[config.mk]
export PLATFORM = ihp-sg13g2
export DESIGN_NAME = vga_mem_arbiter
export DESIGN_NICKNAME = d
export VERILOG_FILES = /design/src/rtl/vga_pkg.sv /design/src/rtl/vga_req_fifo.sv /design/src/rtl/vga_mem_arbiter.sv
export SDC_FILE = /design/constraint.sdc
export NUM_CORES = 1
export LEC_CHECK = 0
export ABC_AREA = 1
export BUFFER_PORTS_ARGS = -buffer_cell sg13g2_buf_2
export CAP_MARGIN = 20
export CORE_ASPECT_RATIO = 0.75
export CORE_MARGIN = 20
export CORE_UTILIZATION = 53
export CTS_CLUSTER_DIAMETER = 40
export DETAILED_ROUTE_END_ITERATION = 10
export PLACE_DENSITY = 0.82
export SLEW_MARGIN = 30
export SYNTH_ARGS = -nofsm -noshare
export SYNTH_HDL_FRONTEND = slang
export SYNTH_HIERARCHICAL = 1
export SYNTH_SLANG_ARGS = --single-unit
[constraint.sdc]
create_clock -name clk_i -period 1.3 [get_ports clk_i]
set_input_delay 0.065 -clock clk_i [delete_from_list [all_inputs] [get_ports clk_i]]
set_output_delay 0.065 -clock clk_i [all_outputs]
set_load 0.01 [all_outputs]
[src/rtl/vga_pkg.sv]
// Shared widths and the one-hot issue-type encoding for the VGA memory arbiter.
package vga_pkg;

    localparam int VGA_AW = 12;
    localparam int VGA_DW = 16;

    // Registered record of which access owns the RAM read port this cycle.
    typedef enum logic [3:0] {
        ISS_NONE    = 4'b0001,
        ISS_DISP_RD = 4'b0010,
        ISS_CPU_RD  = 4'b0100,
        ISS_CPU_WR  = 4'b1000
    } iss_e;

endpackage

[src/rtl/vga_req_fifo.sv]
// Small synchronous FIFO holding queued CPU requests ahead of the RAM port.
module vga_req_fifo #(
    parameter int W     = 29,
    parameter int DEPTH = 2
) (
    input  logic         clk_i,
    input  logic         rstn_i,
    input  logic         push_i,
    input  logic [W-1:0] data_i,
    input  logic         pop_i,
    output logic [W-1:0] head_o,
    output logic         full_o,
    output logic         empty_o
);

    localparam int PW = (DEPTH > 1) ? $clog2(DEPTH) : 1;
    localparam int CW = $clog2(DEPTH + 1);

    logic [W-1:0]  mem_q [DEPTH];
    logic [PW-1:0] wr_ptr_q, wr_ptr_d;
    logic [PW-1:0] rd_ptr_q, rd_ptr_d;
    logic [CW-1:0] count_q, count_d;
    logic          push_ok, pop_ok;

    assign full_o  = (count_q == CW'(DEPTH));
    assign empty_o = (count_q == '0);
    assign head_o  = mem_q[rd_ptr_q];

    assign push_ok = push_i && !full_o;
    assign pop_ok  = pop_i && !empty_o;

    always_comb begin
        wr_ptr_d = wr_ptr_q;
        rd_ptr_d = rd_ptr_q;
        count_d  = count_q;
        if (push_ok) wr_ptr_d = (wr_ptr_q == PW'(DEPTH - 1)) ? '0 : wr_ptr_q + 1'b1;
        if (pop_ok)  rd_ptr_d = (rd_ptr_q == PW'(DEPTH - 1)) ? '0 : rd_ptr_q + 1'b1;
        case ({push_ok, pop_ok})
            2'b10:   count_d = count_q + 1'b1;
            2'b01:   count_d = count_q - 1'b1;
            default: count_d = count_q;
        endcase
    end

    always_ff @(posedge clk_i) begin
        if (!rstn_i) begin
            wr_ptr_q <= '0;
            rd_ptr_q <= '0;
            count_q  <= '0;
        end else begin
            wr_ptr_q <= wr_ptr_d;
            rd_ptr_q <= rd_ptr_d;
            count_q  <= count_d;
        end
    end

    // Storage is not reset; occupancy alone decides what is valid.
    always_ff @(posedge clk_i) begin
        if (push_ok) mem_q[wr_ptr_q] <= data_i;
    end

endmodule

[src/rtl/vga_mem_arbiter.sv]
// Single-port video RAM arbiter: display fetches always win, CPU requests queue
// in a FIFO and drain in order on free cycles, with a starvation flag.
module vga_mem_arbiter
    import vga_pkg::*;
#(
    parameter int AW           = VGA_AW,
    parameter int DW           = VGA_DW,
    parameter int DEPTH        = 2,
    parameter int BLANK_ONLY   = 0,
    parameter int STARVE_LIMIT = 800
) (
    input  logic          clk_i,
    input  logic          rstn_i,
    input  logic          activevideo_i,
    input  logic          fetch_req_i,
    input  logic [AW-1:0] fetch_addr_i,
    output logic          fetch_valid_o,
    output logic [DW-1:0] fetch_data_o,
    input  logic          cpu_req_i,
    input  logic          cpu_we_i,
    input  logic [AW-1:0] cpu_addr_i,
    input  logic [DW-1:0] cpu_wdata_i,
    output logic          cpu_ready_o,
    output logic          cpu_rvalid_o,
    output logic [DW-1:0] cpu_rdata_o,
    output logic          mem_en_o,
    output logic          mem_we_o,
    output logic [AW-1:0] mem_addr_o,
    output logic [DW-1:0] mem_wdata_o,
    input  logic [DW-1:0] mem_rdata_i,
    output logic          starve_o
);

    localparam int EW = 1 + AW + DW;
    localparam int SW = $clog2(STARVE_LIMIT + 1);

    logic [EW-1:0] head;
    logic          fifo_full, fifo_empty;
    logic          cpu_issue;
    logic          head_we;
    logic [AW-1:0] head_addr;
    logic [DW-1:0] head_wdata;
    iss_e          iss_q, iss_d;
    logic [SW-1:0] starve_q, starve_d;

    vga_req_fifo #(
        .W     (EW),
        .DEPTH (DEPTH)
    ) u_fifo (
        .clk_i   (clk_i),
        .rstn_i  (rstn_i),
        .push_i  (cpu_req_i),
        .data_i  ({cpu_we_i, cpu_addr_i, cpu_wdata_i}),
        .pop_i   (cpu_issue),
        .head_o  (head),
        .full_o  (fifo_full),
        .empty_o (fifo_empty)
    );

    assign head_we    = head[EW-1];
    assign head_addr  = head[EW-2 -: AW];
    assign head_wdata = head[DW-1:0];

    // Ready comes only from registered occupancy, so a same-cycle pop never frees a slot.
    assign cpu_ready_o = !fifo_full;

    always_comb begin
        mem_en_o    = 1'b0;
        mem_we_o    = 1'b0;
        mem_addr_o  = '0;
        mem_wdata_o = '0;
        cpu_issue   = 1'b0;
        iss_d       = ISS_NONE;
        if (fetch_req_i) begin
            mem_en_o   = 1'b1;
            mem_addr_o = fetch_addr_i;
            iss_d      = ISS_DISP_RD;
        end else if (!fifo_empty && ((BLANK_ONLY == 0) || !activevideo_i)) begin
            cpu_issue   = 1'b1;
            mem_en_o    = 1'b1;
            mem_we_o    = head_we;
            mem_addr_o  = head_addr;
            mem_wdata_o = head_we ? head_wdata : '0;
            iss_d       = head_we ? ISS_CPU_WR : ISS_CPU_RD;
        end
    end

    always_comb begin
        starve_d = starve_q;
        if (fifo_empty || cpu_issue)
            starve_d = '0;
        else if (starve_q != SW'(STARVE_LIMIT))
            starve_d = starve_q + 1'b1;
    end

    always_ff @(posedge clk_i) begin
        if (!rstn_i) begin
            iss_q    <= ISS_NONE;
            starve_q <= '0;
        end else begin
            iss_q    <= iss_d;
            starve_q <= starve_d;
        end
    end

    assign fetch_valid_o = (iss_q == ISS_DISP_RD);
    assign fetch_data_o  = fetch_valid_o ? mem_rdata_i : '0;
    assign cpu_rvalid_o  = (iss_q == ISS_CPU_RD);
    assign cpu_rdata_o   = cpu_rvalid_o ? mem_rdata_i : '0;
    assign starve_o      = (starve_q == SW'(STARVE_LIMIT));

endmodule

==> impl_metrics.prom, run 1 <==
# TYPE chip_impl_metric gauge
chip_impl_metric{name="clkLatencyLatePin",unit="ns"} 0.33
chip_impl_metric{name="maxSlewViolCount",unit=""} 0
chip_impl_metric{name="tritoncts.num_buffers",unit=""} 17
chip_impl_metric{name="number_of_violations_reported_at_the_end_of_detailed_routing_iteration_0",unit=""} 219
chip_impl_metric{name="worst_setup_hold_path_clk_slew",unit="ns"} 0.03
chip_impl_info{name="commonest_cells_after_routing_fill_and_taps_aside",value="buf_2, nand2_1, inv_1, tiehi, dfrbpq_1"} 1
chip_impl_metric{name="crit_fanout",unit=""} 8
chip_impl_metric{name="std_cell_rows",unit=""} 25
chip_impl_metric{name="floorplan.initialDensity",unit=""} 0.563
chip_impl_metric{name="placed_cell_area",unit="sq mm"} 0.00889
chip_impl_metric{name="cp.required",unit="ns"} 1.24
chip_impl_metric{name="grt_use_total",unit=""} 0.0877
chip_impl_metric{name="skew",unit="ns"} 0.00366
chip_impl_metric{name="max_clock_freq",unit="GHz"} 0.824
chip_impl_metric{name="port_buffers",unit=""} 126
chip_impl_metric{name="wl",unit="um"} 15800
chip_impl_metric{name="number_of_global_route_vias_before_repair",unit=""} 3847
chip_impl_metric{name="core_region_area",unit="sq mm"} 0.0126
chip_impl_metric{name="final_min_period_over_clock_period",unit=""} 0.934
chip_impl_metric{name="number_of_max_fanout_violations_in_the_final_report",unit=""} 1
chip_impl_metric{name="final-setup-viol-count",unit=""} 0
chip_impl_metric{name="post-route-util",unit=""} 0.788
chip_impl_metric{name="cts.sinks",unit=""} 77
chip_impl_metric{name="max-cap-violations",unit=""} 0
chip_impl_metric{name="detail-route-antenna-nets",unit=""} 0
chip_impl_metric{name="ys_ff_latch",unit=""} 77
chip_impl_info{name="timing.critical_path.to_type",value="output port"} 1
chip_impl_metric{name="hold_viol",unit=""} 0
chip_impl_metric{name="totalNegativeSetupSlack",unit="ns"} 0
chip_impl_metric{name="viasPerCell",unit=""} 5.06
chip_impl_info{name="cp-start-kind",value="flip-flop"} 1
chip_impl_metric{name="area_delta_synth_final",unit="%"} 40.0
chip_impl_metric{name="post_layout_nonfiller_instances",unit=""} 743
chip_impl_metric{name="dr_total_vias",unit=""} 3756
chip_impl_info{name="holdCritPathClass",value="flip-flop to flip-flop"} 1
chip_impl_metric{name="die_x",unit="um"} 174
chip_impl_metric{name="fraction_of_final_layout_cells_with_drive_strength_greater_than_1",unit=""} 0.240
chip_impl_metric{name="fillCellCount",unit=""} 534
chip_impl_metric{name="ir_worst_vdd",unit="mV"} 17.3
chip_impl_info{name="failed_checks",value="fanout limit"} 1
chip_impl_metric{name="grt_antenna_before_repair",unit=""} 0
chip_impl_metric{name="gpl_wtd_cong",unit=""} 0.626
chip_impl_info{name="cts_root_buf",value="buf_4"} 1
chip_impl_info{name="tritoncts",value="done"} 1
chip_impl_metric{name="synth_cell_type_count",unit=""} 22
chip_impl_info{name="final_common_cell",value="buf_2"} 1
chip_impl_metric{name="drt_drc_violations_left",unit=""} 0
chip_impl_metric{name="timing_worst_slew_pin_value",unit="ns"} 0.198
chip_impl_metric{name="drt_first_pass_iters",unit=""} 4
chip_impl_metric{name="cts_htree_levels",unit=""} 4
chip_impl_metric{name="holdPathStages",unit=""} 2
chip_impl_metric{name="wire_per_inst",unit="um"} 21.3
chip_impl_metric{name="first_pass_grt_wire_length",unit="um"} 24400
chip_impl_metric{name="dpl.cell_count",unit=""} 684
chip_impl_metric{name="y_dimension_of_the_die",unit="um"} 140
chip_impl_metric{name="timing.slew.headroom",unit=""} 0.921
chip_impl_metric{name="design.portCount",unit=""} 128
chip_impl_metric{name="p_per_area",unit="mW/mm^2"} 639
chip_impl_info{name="yosys_most_used_dff",value="dfrbpq_1"} 1
chip_impl_metric{name="design.final.nets",unit=""} 804
chip_impl_metric{name="largest_buffer_count_on_any_clock_path",unit=""} 2
chip_impl_metric{name="timing.hold.ws",unit="ns"} 0.287
chip_impl_metric{name="final_cell_area",unit="sq mm"} 0.00994
chip_impl_metric{name="syn_inst",unit=""} 468
chip_impl_metric{name="grt_overflow_total",unit=""} 0
chip_impl_info{name="critical_path_class",value="flip-flop to output port"} 1
chip_impl_info{name="status",value="finished, violations left"} 1
chip_impl_metric{name="antenna_cells_inserted",unit=""} 0
chip_impl_metric{name="timing.final.crit_period",unit="ns"} 1.21
chip_impl_metric{name="reg2regPathDepth",unit=""} 4
chip_impl_metric{name="die-area",unit="sq mm"} 0.0243
chip_impl_metric{name="detailedPlacementHpwl",unit="um"} 12200
chip_impl_metric{name="worst-endpoint-arrival",unit="ns"} 1.15
chip_impl_metric{name="power.leakage",unit="nW"} 241
chip_impl_metric{name="well_tap_count",unit=""} 0
chip_impl_metric{name="synthesis.area",unit="sq mm"} 0.00710
chip_impl_metric{name="grt_max_degree",unit=""} 17
chip_impl_metric{name="synth_sequential_area_ratio",unit=""} 0.531
chip_impl_metric{name="synth_area_per_cell",unit="sq um"} 15.2
chip_impl_metric{name="yosys_warnings",unit=""} 4
per-stage QoR:
stage	worst slack (ns)	total power [W]
6_report	0.0860	0.00635
5_1_grt	-0.00635	0.00658
2_1_floorplan	0.255	0.00442
3_3_place_gp	0.244	0.00466
4_1_cts	0.000737	0.00634
3_5_place_dp	0.188	0.00472
what timing repair did:
item / in CTS / in global routing
hold buffers: 33 / 0
gates resized for setup: 4 / 10
setup endpoints to repair: 25 / 22
endpoints found under the hold margin: 67 / 0
setup buffers: 2 / 4
sequential cells by signal (all words and copies together), names as in the netlist, named ones only:
register / count
iss_q: 4
starve_q: 10
u_fifo/count_q: 2
u_fifo/mem_q: 58
u_fifo/rd_ptr_q: 1
u_fifo/wr_ptr_q: 1
critical path: stages (launching register included):
cell and delay, ns:
dfrbpq_2 0.23, buf_8 0.11, buf_2 0.12, mux2_1 0.18, nor2b_1 0.08, buf_2 0.09
kinds of logic after synthesis:
| family | after synthesis | share of synthesized area |
|---|---|---|
| simple gates | 180 | 0.199 |
| buf+inv | 102 | 0.0920 |
| flops | 77 | 0.531 |
| compound gates | 76 | 0.0971 |
| mux | 29 | 0.0741 |
| xor+xnor | 2 | 0.00409 |
| other cells | 2 | 0.00204 |
synth_stat cells (4+ instances only):
master,count,area [sq um]
nor2b_1,19,172
nor2_1,49,356
inv_1,77,419
nand3_1,4,36.3
nand2_2,5,54.4
inv_2,5,36.3
mux2_1,29,526
nand2_1,88,639
o21ai_1,72,653
dfrbpq_1,77,3770
buf_1,9,65.3
buf_4,6,87.1
nor3_1,8,72.6
buf_2,5,45.4
a21oi_1,4,36.3
layout make-up:
type,count,area [sq um],share of cell area
clock buffer,17,392,0.0394
clock inverter,3,16.3,0.00164
inverter,82,457,0.0460
multi-input combinational,287,2680,0.269
sequential,77,3780,0.380
tie,77,559,0.0562
timing repair buffer,200,2060,0.207
worst paths after layout:
kind                             from             endpoint  slack [ns]
setup / recovery            flip-flop      mem_wdata_o[12]        0.09
hold / removal    u_fifo/mem_q[0][21]  u_fifo/mem_q[0][21]        0.29
hold reg to reg   u_fifo/mem_q[0][21]  u_fifo/mem_q[0][21]        0.29
setup reg to reg            flip-flop             iss_q[2]        0.16
metal layers:
metal   routed length [um]  share of wire  vias to the layer above  GRT usage
Metal2                8580           0.54                     1695      0.221
Metal4                 341          0.022                        2   0.000946
Metal1                   -              -                     1991          -
Metal5                  28         0.0018                        -          0
Metal3                6900           0.44                       68      0.139
power by group:
group	switching (W)	total, W	internal, W
Clock	0.000624	0.00156	0.000934
Sequential	0.000146	0.00389	0.00374
Combinational	0.000431	0.000904	0.000473
Total	0.00120	0.00635	0.00515
No activity file was read; power rests on OpenSTA's default activity.
==> inputs of run 2 (changes only) <==
--- a/config.mk
+++ b/config.mk
@@ -10,10 +10,10 @@
 export CAP_MARGIN = 20
 export CORE_ASPECT_RATIO = 0.75
 export CORE_MARGIN = 20
-export CORE_UTILIZATION = 53
+export CORE_UTILIZATION = 57
 export CTS_CLUSTER_DIAMETER = 40
 export DETAILED_ROUTE_END_ITERATION = 10
-export PLACE_DENSITY = 0.82
+export PLACE_DENSITY = 0.88
 export SLEW_MARGIN = 30
 export SYNTH_ARGS = -nofsm -noshare
 export SYNTH_HDL_FRONTEND = slang
==> constraint.sdc (replaced) <==
create_clock -name clk_i -period 1.4 [get_ports clk_i]
set_input_delay 0.21 -clock clk_i [delete_from_list [all_inputs] [get_ports clk_i]]
set_output_delay 0.21 -clock clk_i [all_outputs]
set_load 0.01 [all_outputs]
==> run 2 against run 1 <==
The run still ends with fanout limit unresolved. Register-to-register slack worse by 0.02 ns. Critical path depth is 1 higher. Via count is 3.4% lower. Non-clock buffer count is 33 lower. Total power is 7.8% lower. Clock power is 8% lower. Sequential cell count stayed put. Cell count is 4.4% lower.
==> impl_metrics.prom, run 2 (synthesized netlist as in run 1, its figures left out) <==
# TYPE chip_impl_metric gauge
chip_impl_info{name="status",value="finished, violations left"} 1
chip_impl_info{name="failed_checks",value="fanout limit"} 1
chip_impl_metric{name="tritoncts.num_buffers",unit=""} 17
chip_impl_metric{name="core_region_area",unit="sq mm"} 0.0117
chip_impl_metric{name="wire_per_inst",unit="um"} 21.2
chip_impl_metric{name="crit_fanout",unit=""} 5
chip_impl_metric{name="detailedPlacementHpwl",unit="um"} 12000
chip_impl_metric{name="post-route-util",unit=""} 0.812
chip_impl_metric{name="number_of_max_fanout_violations_in_the_final_report",unit=""} 1
chip_impl_metric{name="p_per_area",unit="mW/mm^2"} 618
chip_impl_metric{name="port_buffers",unit=""} 126
chip_impl_metric{name="viasPerCell",unit=""} 5.11
chip_impl_metric{name="drt_drc_violations_left",unit=""} 0
chip_impl_metric{name="fraction_of_final_layout_cells_with_drive_strength_greater_than_1",unit=""} 0.261
chip_impl_info{name="commonest_cells_after_routing_fill_and_taps_aside",value="buf_2, nand2_1, inv_1, tiehi, dfrbpq_1"} 1
chip_impl_metric{name="worst_setup_hold_path_clk_slew",unit="ns"} 0.03
chip_impl_metric{name="clkLatencyLatePin",unit="ns"} 0.34
chip_impl_metric{name="y_dimension_of_the_die",unit="um"} 137
chip_impl_metric{name="max_clock_freq",unit="GHz"} 0.740
chip_impl_metric{name="timing.final.crit_period",unit="ns"} 1.35
chip_impl_metric{name="grt_use_total",unit=""} 0.0886
chip_impl_info{name="min-delay-start",value="fetch_req_i"} 1
chip_impl_metric{name="detailedPlace.worstSlack",unit="ns"} 0.218
chip_impl_metric{name="ir_worst_vdd",unit="mV"} 15.4
chip_impl_metric{name="cp.required",unit="ns"} 1.19
chip_impl_metric{name="count_of_hold_buffers_inserted_by_post_cts_repair",unit=""} 0
chip_impl_info{name="holdCritPathClass",value="input pin to flip-flop"} 1
chip_impl_metric{name="metal4RoutedLength",unit="um"} 338
chip_impl_metric{name="largest_buffer_count_on_any_clock_path",unit=""} 2
chip_impl_metric{name="area_delta_synth_final",unit="%"} 33.5
chip_impl_info{name="gr-max-usage-layer",value="Metal2"} 1
chip_impl_metric{name="max-cap-violations",unit=""} 0
chip_impl_metric{name="metal3_usage",unit=""} 0.143
chip_impl_metric{name="cts.sinks",unit=""} 77
chip_impl_info{name="cp-start-kind",value="flip-flop"} 1
chip_impl_metric{name="metal2_wirelength",unit="um"} 8020
chip_impl_metric{name="final_min_period_over_clock_period",unit=""} 0.966
chip_impl_info{name="final_common_cell",value="buf_2"} 1
chip_impl_info{name="grt_setup_unrepaired",value="yes"} 1
chip_impl_metric{name="detail-route-antenna-nets",unit=""} 0
chip_impl_metric{name="final-setup-viol-count",unit=""} 0
chip_impl_info{name="cts_root_buf",value="buf_4"} 1
chip_impl_metric{name="power.leakage",unit="nW"} 211
chip_impl_metric{name="hold_viol",unit=""} 0
chip_impl_metric{name="final_cell_area",unit="sq mm"} 0.00947
chip_impl_metric{name="maxSlewViolCount",unit=""} 0
chip_impl_info{name="critPathLaunch",value="u_fifo/count_q[1]"} 1
chip_impl_metric{name="number_of_global_route_vias_before_repair",unit=""} 3667
chip_impl_info{name="critical_path_class",value="flip-flop to output port"} 1
chip_impl_metric{name="antenna_cells_inserted",unit=""} 0
chip_impl_metric{name="dr_wl_metal3",unit="um"} 6720
chip_impl_metric{name="placed_cell_area",unit="sq mm"} 0.00887
chip_impl_metric{name="grt.metal4_usage",unit=""} 0
chip_impl_metric{name="timing.slew.headroom",unit=""} 0.923
chip_impl_metric{name="drt_first_pass_iters",unit=""} 5
chip_impl_metric{name="well_tap_count",unit=""} 0
chip_impl_metric{name="floorplan.initialDensity",unit=""} 0.608
chip_impl_info{name="largest_registers",value="u_fifo/mem_q x58, starve_q x10, iss_q x4"} 1
chip_impl_metric{name="design.final.nets",unit=""} 771
chip_impl_info{name="regToRegStartpoint",value="u_fifo/count_q[0]"} 1
chip_impl_metric{name="number_of_violations_reported_at_the_end_of_detailed_routing_iteration_0",unit=""} 203
chip_impl_metric{name="grt_max_degree",unit=""} 17
chip_impl_metric{name="cts_htree_levels",unit=""} 4
chip_impl_metric{name="timing_worst_slew_pin_value",unit="ns"} 0.192
chip_impl_metric{name="worst-endpoint-arrival",unit="ns"} 1.14
chip_impl_metric{name="wl",unit="um"} 15100
chip_impl_metric{name="gpl_wtd_cong",unit=""} 0.586
chip_impl_metric{name="largest_reg_flops",unit=""} 58
chip_impl_metric{name="grt_overflow_total",unit=""} 0
chip_impl_metric{name="post-route-worst-setup-slack",unit="ns"} 0.0482
chip_impl_metric{name="grt_antenna_before_repair",unit=""} 0
chip_impl_metric{name="skew",unit="ns"} 0.00780
chip_impl_metric{name="std_cell_rows",unit=""} 24
chip_impl_metric{name="metal2_usage",unit=""} 0.222
chip_impl_info{name="timing.critical_path.to_type",value="output port"} 1
chip_impl_metric{name="dr_total_vias",unit=""} 3629
chip_impl_metric{name="first_pass_grt_wire_length",unit="um"} 22900
chip_impl_metric{name="die_x",unit="um"} 169
chip_impl_info{name="top_register",value="u_fifo/mem_q"} 1
chip_impl_metric{name="design.portCount",unit=""} 128
chip_impl_info{name="tritoncts",value="done"} 1
chip_impl_metric{name="die-area",unit="sq mm"} 0.0231
-- run 2: final cells by class --
cell class,instances,area (sq um)
clock buffer,17,392
clock inverter,3,16.3
fill,441,2200
inverter,82,457
multi-input combinational,287,2710
sequential,77,3780
tie,77,559
timing repair buffer,167,1560
-- run 2: metrics by stage --
| step | hold slack [ns] | cells | TNS, ns | power, W |
|---|---|---|---|---|
| final | 0.0556 | 710 | 0 | 0.00586 |
| after floorplan | 0.262 | 543 | 0 | 0.00411 |
| after CTS | 0.0370 | 706 | 0 | 0.00583 |
| after detailed placement | 0.272 | 681 | 0 | 0.00438 |
| after global routing | 0.0334 | 710 | -0.350 | 0.00608 |
| after global placement | 0.267 | 681 | 0 | 0.00433 |
-- run 2: routing by layer --
metal	vias to the layer above	part of all wire
Metal5	-	0
Metal4	0	0.022
Metal3	63	0.45
Metal2	1645	0.53
Metal1	1921	-
-- run 2: worst max-delay path: stages, from the launching register on --
cell	delay, ns
dfrbpq_2	0.20
nor2_2	0.06
nor2_2	0.12
nand2_2	0.15
buf_8	0.12
nor2b_1	0.06
buf_2	0.09
-- run 2: power by group --
group / internal (W) / switching (W) / total, W
registers: 0.00348 / 0.000137 / 0.00361
clock network: 0.000867 / 0.000567 / 0.00143
logic: 0.000411 / 0.000399 / 0.000810
total: 0.00476 / 0.00110 / 0.00586
-- run 2: repair_timing --
| item | 4_1_cts | 5_1_grt |
|---|---|---|
| endpoints found under the setup margin | 30 | 47 |
| pin swaps | 2 | 3 |
| resized for setup | 10 | 18 |
| setup buffers | 5 | 4 |
-- run 2: worst paths after layout --
kind         slack, ns  cells after the start             endpoint
max               0.05                      6       mem_wdata_o[4]
min               0.06                      2             iss_q[2]
max reg2reg       0.14                     10  u_fifo/mem_q[1][28]
min reg2reg       0.29                      1            flip-flop
==> inputs of run 3 (changes only) <==
==> constraint.sdc (replaced) <==
create_clock -name clk_i -period 1.6 [get_ports clk_i]
set_input_delay 0.24 -clock clk_i [delete_from_list [all_inputs] [get_ports clk_i]]
set_output_delay 0.24 -clock clk_i [all_outputs]
set_load 0.01 [all_outputs]
==> run 3 against run 2 <==
Combinational power is 18% lower. Via count down 1.5%. The flow still finishes with violations (fanout limit). Non-clock buffer count down 3. Core utilization down 1.6 points. Total power is 13% lower. Hold slack gained 0.015 ns. Sequential share of layout area is 0.74 points higher. Critical path depth shrank 1. Clock skew is 0.0053 ns lower. Critical path type unchanged. Die area unchanged.
==> impl_metrics.prom, run 3 (synthesized netlist as in run 1, its figures left out) <==
# TYPE chip_impl_metric gauge
chip_impl_info{name="status",value="finished, violations left"} 1
chip_impl_info{name="failed_checks",value="fanout limit"} 1
chip_impl_metric{name="power.leakage",unit="nW"} 209
chip_impl_metric{name="wire_per_inst",unit="um"} 21.3
chip_impl_metric{name="dr_total_vias",unit=""} 3575
chip_impl_info{name="critPathCapture",value="mem_wdata_o[13]"} 1
chip_impl_metric{name="final_min_period_over_clock_period",unit=""} 0.944
chip_impl_info{name="cp-start-kind",value="flip-flop"} 1
chip_impl_metric{name="p_per_area",unit="mW/mm^2"} 546
chip_impl_metric{name="die-area",unit="sq mm"} 0.0231
chip_impl_metric{name="tritoncts.num_buffers",unit=""} 17
chip_impl_metric{name="timing.slew.headroom",unit=""} 0.897
chip_impl_metric{name="grt_max_degree",unit=""} 17
chip_impl_info{name="top_register",value="u_fifo/mem_q"} 1
chip_impl_metric{name="number_of_global_route_vias_before_repair",unit=""} 3563
chip_impl_metric{name="largest_reg_flops",unit=""} 58
chip_impl_metric{name="design.portCount",unit=""} 128
chip_impl_metric{name="worst-endpoint-arrival",unit="ns"} 1.27
chip_impl_metric{name="worst_setup_hold_path_clk_slew",unit="ns"} 0.03
chip_impl_info{name="critical_path_class",value="flip-flop to output port"} 1
chip_impl_metric{name="largest_buffer_count_on_any_clock_path",unit=""} 2
chip_impl_metric{name="first_pass_grt_wire_length",unit="um"} 22400
chip_impl_metric{name="post-route-util",unit=""} 0.796
chip_impl_metric{name="ir_worst_vdd",unit="mV"} 7.59
chip_impl_metric{name="pwr-share-clk",unit=""} 0.246
chip_impl_metric{name="totalNegativeSetupSlack",unit="ns"} 0
chip_impl_metric{name="fillCellCount",unit=""} 496
chip_impl_metric{name="detail-route-antenna-nets",unit=""} 0
chip_impl_metric{name="drt_first_pass_iters",unit=""} 4
chip_impl_metric{name="grt_use_total",unit=""} 0.0866
chip_impl_info{name="grt_setup_unrepaired",value="no"} 1
chip_impl_metric{name="setup.reg_to_reg.worst_slack",unit="ns"} 0.30
chip_impl_metric{name="p_seq_frac",unit=""} 0.623
chip_impl_metric{name="clkLatencyLatePin",unit="ns"} 0.33
chip_impl_metric{name="cts.sinks",unit=""} 77
chip_impl_metric{name="number_of_violations_reported_at_the_end_of_detailed_routing_iteration_0",unit=""} 257
chip_impl_info{name="holdCritPathClass",value="input pin to flip-flop"} 1
chip_impl_metric{name="hold_viol",unit=""} 0
chip_impl_metric{name="grt_overflow_total",unit=""} 0
chip_impl_info{name="regToRegStartpoint",value="u_fifo/count_q[0]"} 1
chip_impl_metric{name="maxSlewViolCount",unit=""} 0
chip_impl_metric{name="timing.hold.ws",unit="ns"} 0.0708
chip_impl_metric{name="gpl_wtd_cong",unit=""} 0.590
chip_impl_metric{name="fraction_of_final_layout_cells_with_drive_strength_greater_than_1",unit=""} 0.231
chip_impl_metric{name="power.share.switching",unit=""} 0.187
chip_impl_metric{name="timing_worst_slew_pin_value",unit="ns"} 0.258
chip_impl_metric{name="power.switching",unit="W"} 0.000949
chip_impl_metric{name="std_cell_rows",unit=""} 24
chip_impl_info{name="r2r_end",value="u_fifo/mem_q[1][19]"} 1
chip_impl_metric{name="viasPerCell",unit=""} 5.06
chip_impl_metric{name="y_dimension_of_the_die",unit="um"} 137
chip_impl_metric{name="floorplan.initialDensity",unit=""} 0.608
chip_impl_metric{name="skew",unit="ns"} 0.00249
chip_impl_metric{name="count_of_hold_buffers_inserted_by_post_cts_repair",unit=""} 0
chip_impl_metric{name="reg2regPathDepth",unit=""} 9
chip_impl_metric{name="detailedPlace.worstSlack",unit="ns"} 0.310
chip_impl_metric{name="design.final.nets",unit=""} 768
chip_impl_metric{name="cp.required",unit="ns"} 1.36
chip_impl_metric{name="dr_wl_metal3",unit="um"} 6720
chip_impl_metric{name="internal_power",unit="W"} 0.00412
chip_impl_info{name="tritoncts",value="done"} 1
chip_impl_metric{name="number_of_max_fanout_violations_in_the_final_report",unit=""} 1
chip_impl_metric{name="core_region_area",unit="sq mm"} 0.0117
chip_impl_metric{name="post-route-worst-setup-slack",unit="ns"} 0.0901
chip_impl_metric{name="antenna_cells_inserted",unit=""} 0
chip_impl_metric{name="timing.final.crit_period",unit="ns"} 1.51
chip_impl_metric{name="well_tap_count",unit=""} 0
chip_impl_metric{name="max_clock_freq",unit="GHz"} 0.662
chip_impl_metric{name="metal4RoutedLength",unit="um"} 340
chip_impl_metric{name="die_x",unit="um"} 169
chip_impl_metric{name="wl",unit="um"} 15000
chip_impl_info{name="cts_root_buf",value="buf_4"} 1
chip_impl_info{name="largest_registers",value="u_fifo/mem_q x58, starve_q x10, iss_q x4"} 1
chip_impl_info{name="final_common_cell",value="buf_2"} 1
chip_impl_metric{name="metal2_wirelength",unit="um"} 7980
chip_impl_metric{name="port_buffers",unit=""} 126
chip_impl_info{name="timing.critical_path.to_type",value="output port"} 1
chip_impl_metric{name="grt_antenna_before_repair",unit=""} 0
chip_impl_metric{name="crit_fanout",unit=""} 8
chip_impl_metric{name="comb_power_share",unit=""} 0.130
chip_impl_info{name="commonest_cells_after_routing_fill_and_taps_aside",value="buf_2, nand2_1, inv_1, tiehi, dfrbpq_1"} 1
chip_impl_metric{name="area_delta_synth_final",unit="%"} 30.9
chip_impl_metric{name="detailedPlacementHpwl",unit="um"} 12200
chip_impl_metric{name="cts_htree_levels",unit=""} 4
chip_impl_metric{name="max-cap-violations",unit=""} 0
chip_impl_metric{name="drt_drc_violations_left",unit=""} 0
chip_impl_metric{name="final-setup-viol-count",unit=""} 0
==> run 3: cell types whose count changed in the layout (fill, tap and decap cells not counted), moves of 2 or more <==
cell and delta:
dfrbpq_1 +2, buf_1 +5, buf_8 -6, nor2b_2 -10, nor2b_1 +10, dfrbpq_2 -2
==> run 3: what timing repair did <==
action,4_1_cts,5_1_grt
endpoints found under the hold margin,0,0
setup endpoints to repair,9,22
pin swaps,1,1
setup buffers,1,3
resized for setup,1,4
==> run 3: routing by layer <==
layer,vias up,global-route usage,share of wire
Metal3,87,0.138,0.45
Metal2,1576,0.220,0.53
Metal1,1912,-,-
Metal4,0,0.000619,0.023
Metal5,-,0,0
==> run 3: layout make-up <==
class | count | area [sq um] | area share
clock buffer | 17 | 392 | 0.0422
clock inverter | 3 | 16.3 | 0.00176
inverter | 82 | 455 | 0.0490
multi-input combinational | 287 | 2660 | 0.286
sequential | 77 | 3770 | 0.406
tie | 77 | 559 | 0.0601
timing repair buffer | 164 | 1430 | 0.154
==> run 3: worst max-delay path: stages, from the launching register on <==
cell	delay, ns
dfrbpq_2	0.26
buf_2	0.17
buf_4	0.16
mux2_1	0.19
nor2b_1	0.08
buf_2	0.08
==> run 3: how the worst min path moves through the flow <==
stage                   startpoint                   to  slack (ns)  cells past startpoint
6_report               fetch_req_i             iss_q[2]        0.07                      2
5_1_grt                fetch_req_i             iss_q[2]        0.05                      2
4_1_cts                fetch_req_i             iss_q[2]        0.06                      2
3_5_place_dp   u_fifo/mem_q[0][28]  u_fifo/mem_q[0][28]        0.28                      2
3_3_place_gp       u_fifo/rd_ptr_q            flip-flop        0.27                      1
2_1_floorplan      u_fifo/rd_ptr_q            flip-flop        0.26                      1
==> run 3: power groups by stage <==
stage	Combinational, W	Clock [W]	Sequential (W)
2_1_floorplan	0.000452	0	0.00314
3_3_place_gp	0.000613	0	0.00317
3_5_place_dp	0.000645	0	0.00318
4_1_cts	0.000651	0.00126	0.00316
5_1_grt	0.000732	0.00134	0.00318
6_report	0.000661	0.00125	0.00316
==> run 3: through the flow <==
step | instance area [sq um] | power (W) | std cells
after floorplan | 7640 | 0.00359 | 543
after global placement | 8840 | 0.00378 | 683
after detailed placement | 8840 | 0.00383 | 683
after CTS | 9260 | 0.00507 | 704
after global routing | 9290 | 0.00526 | 707
final | 9290 | 0.00507 | 707
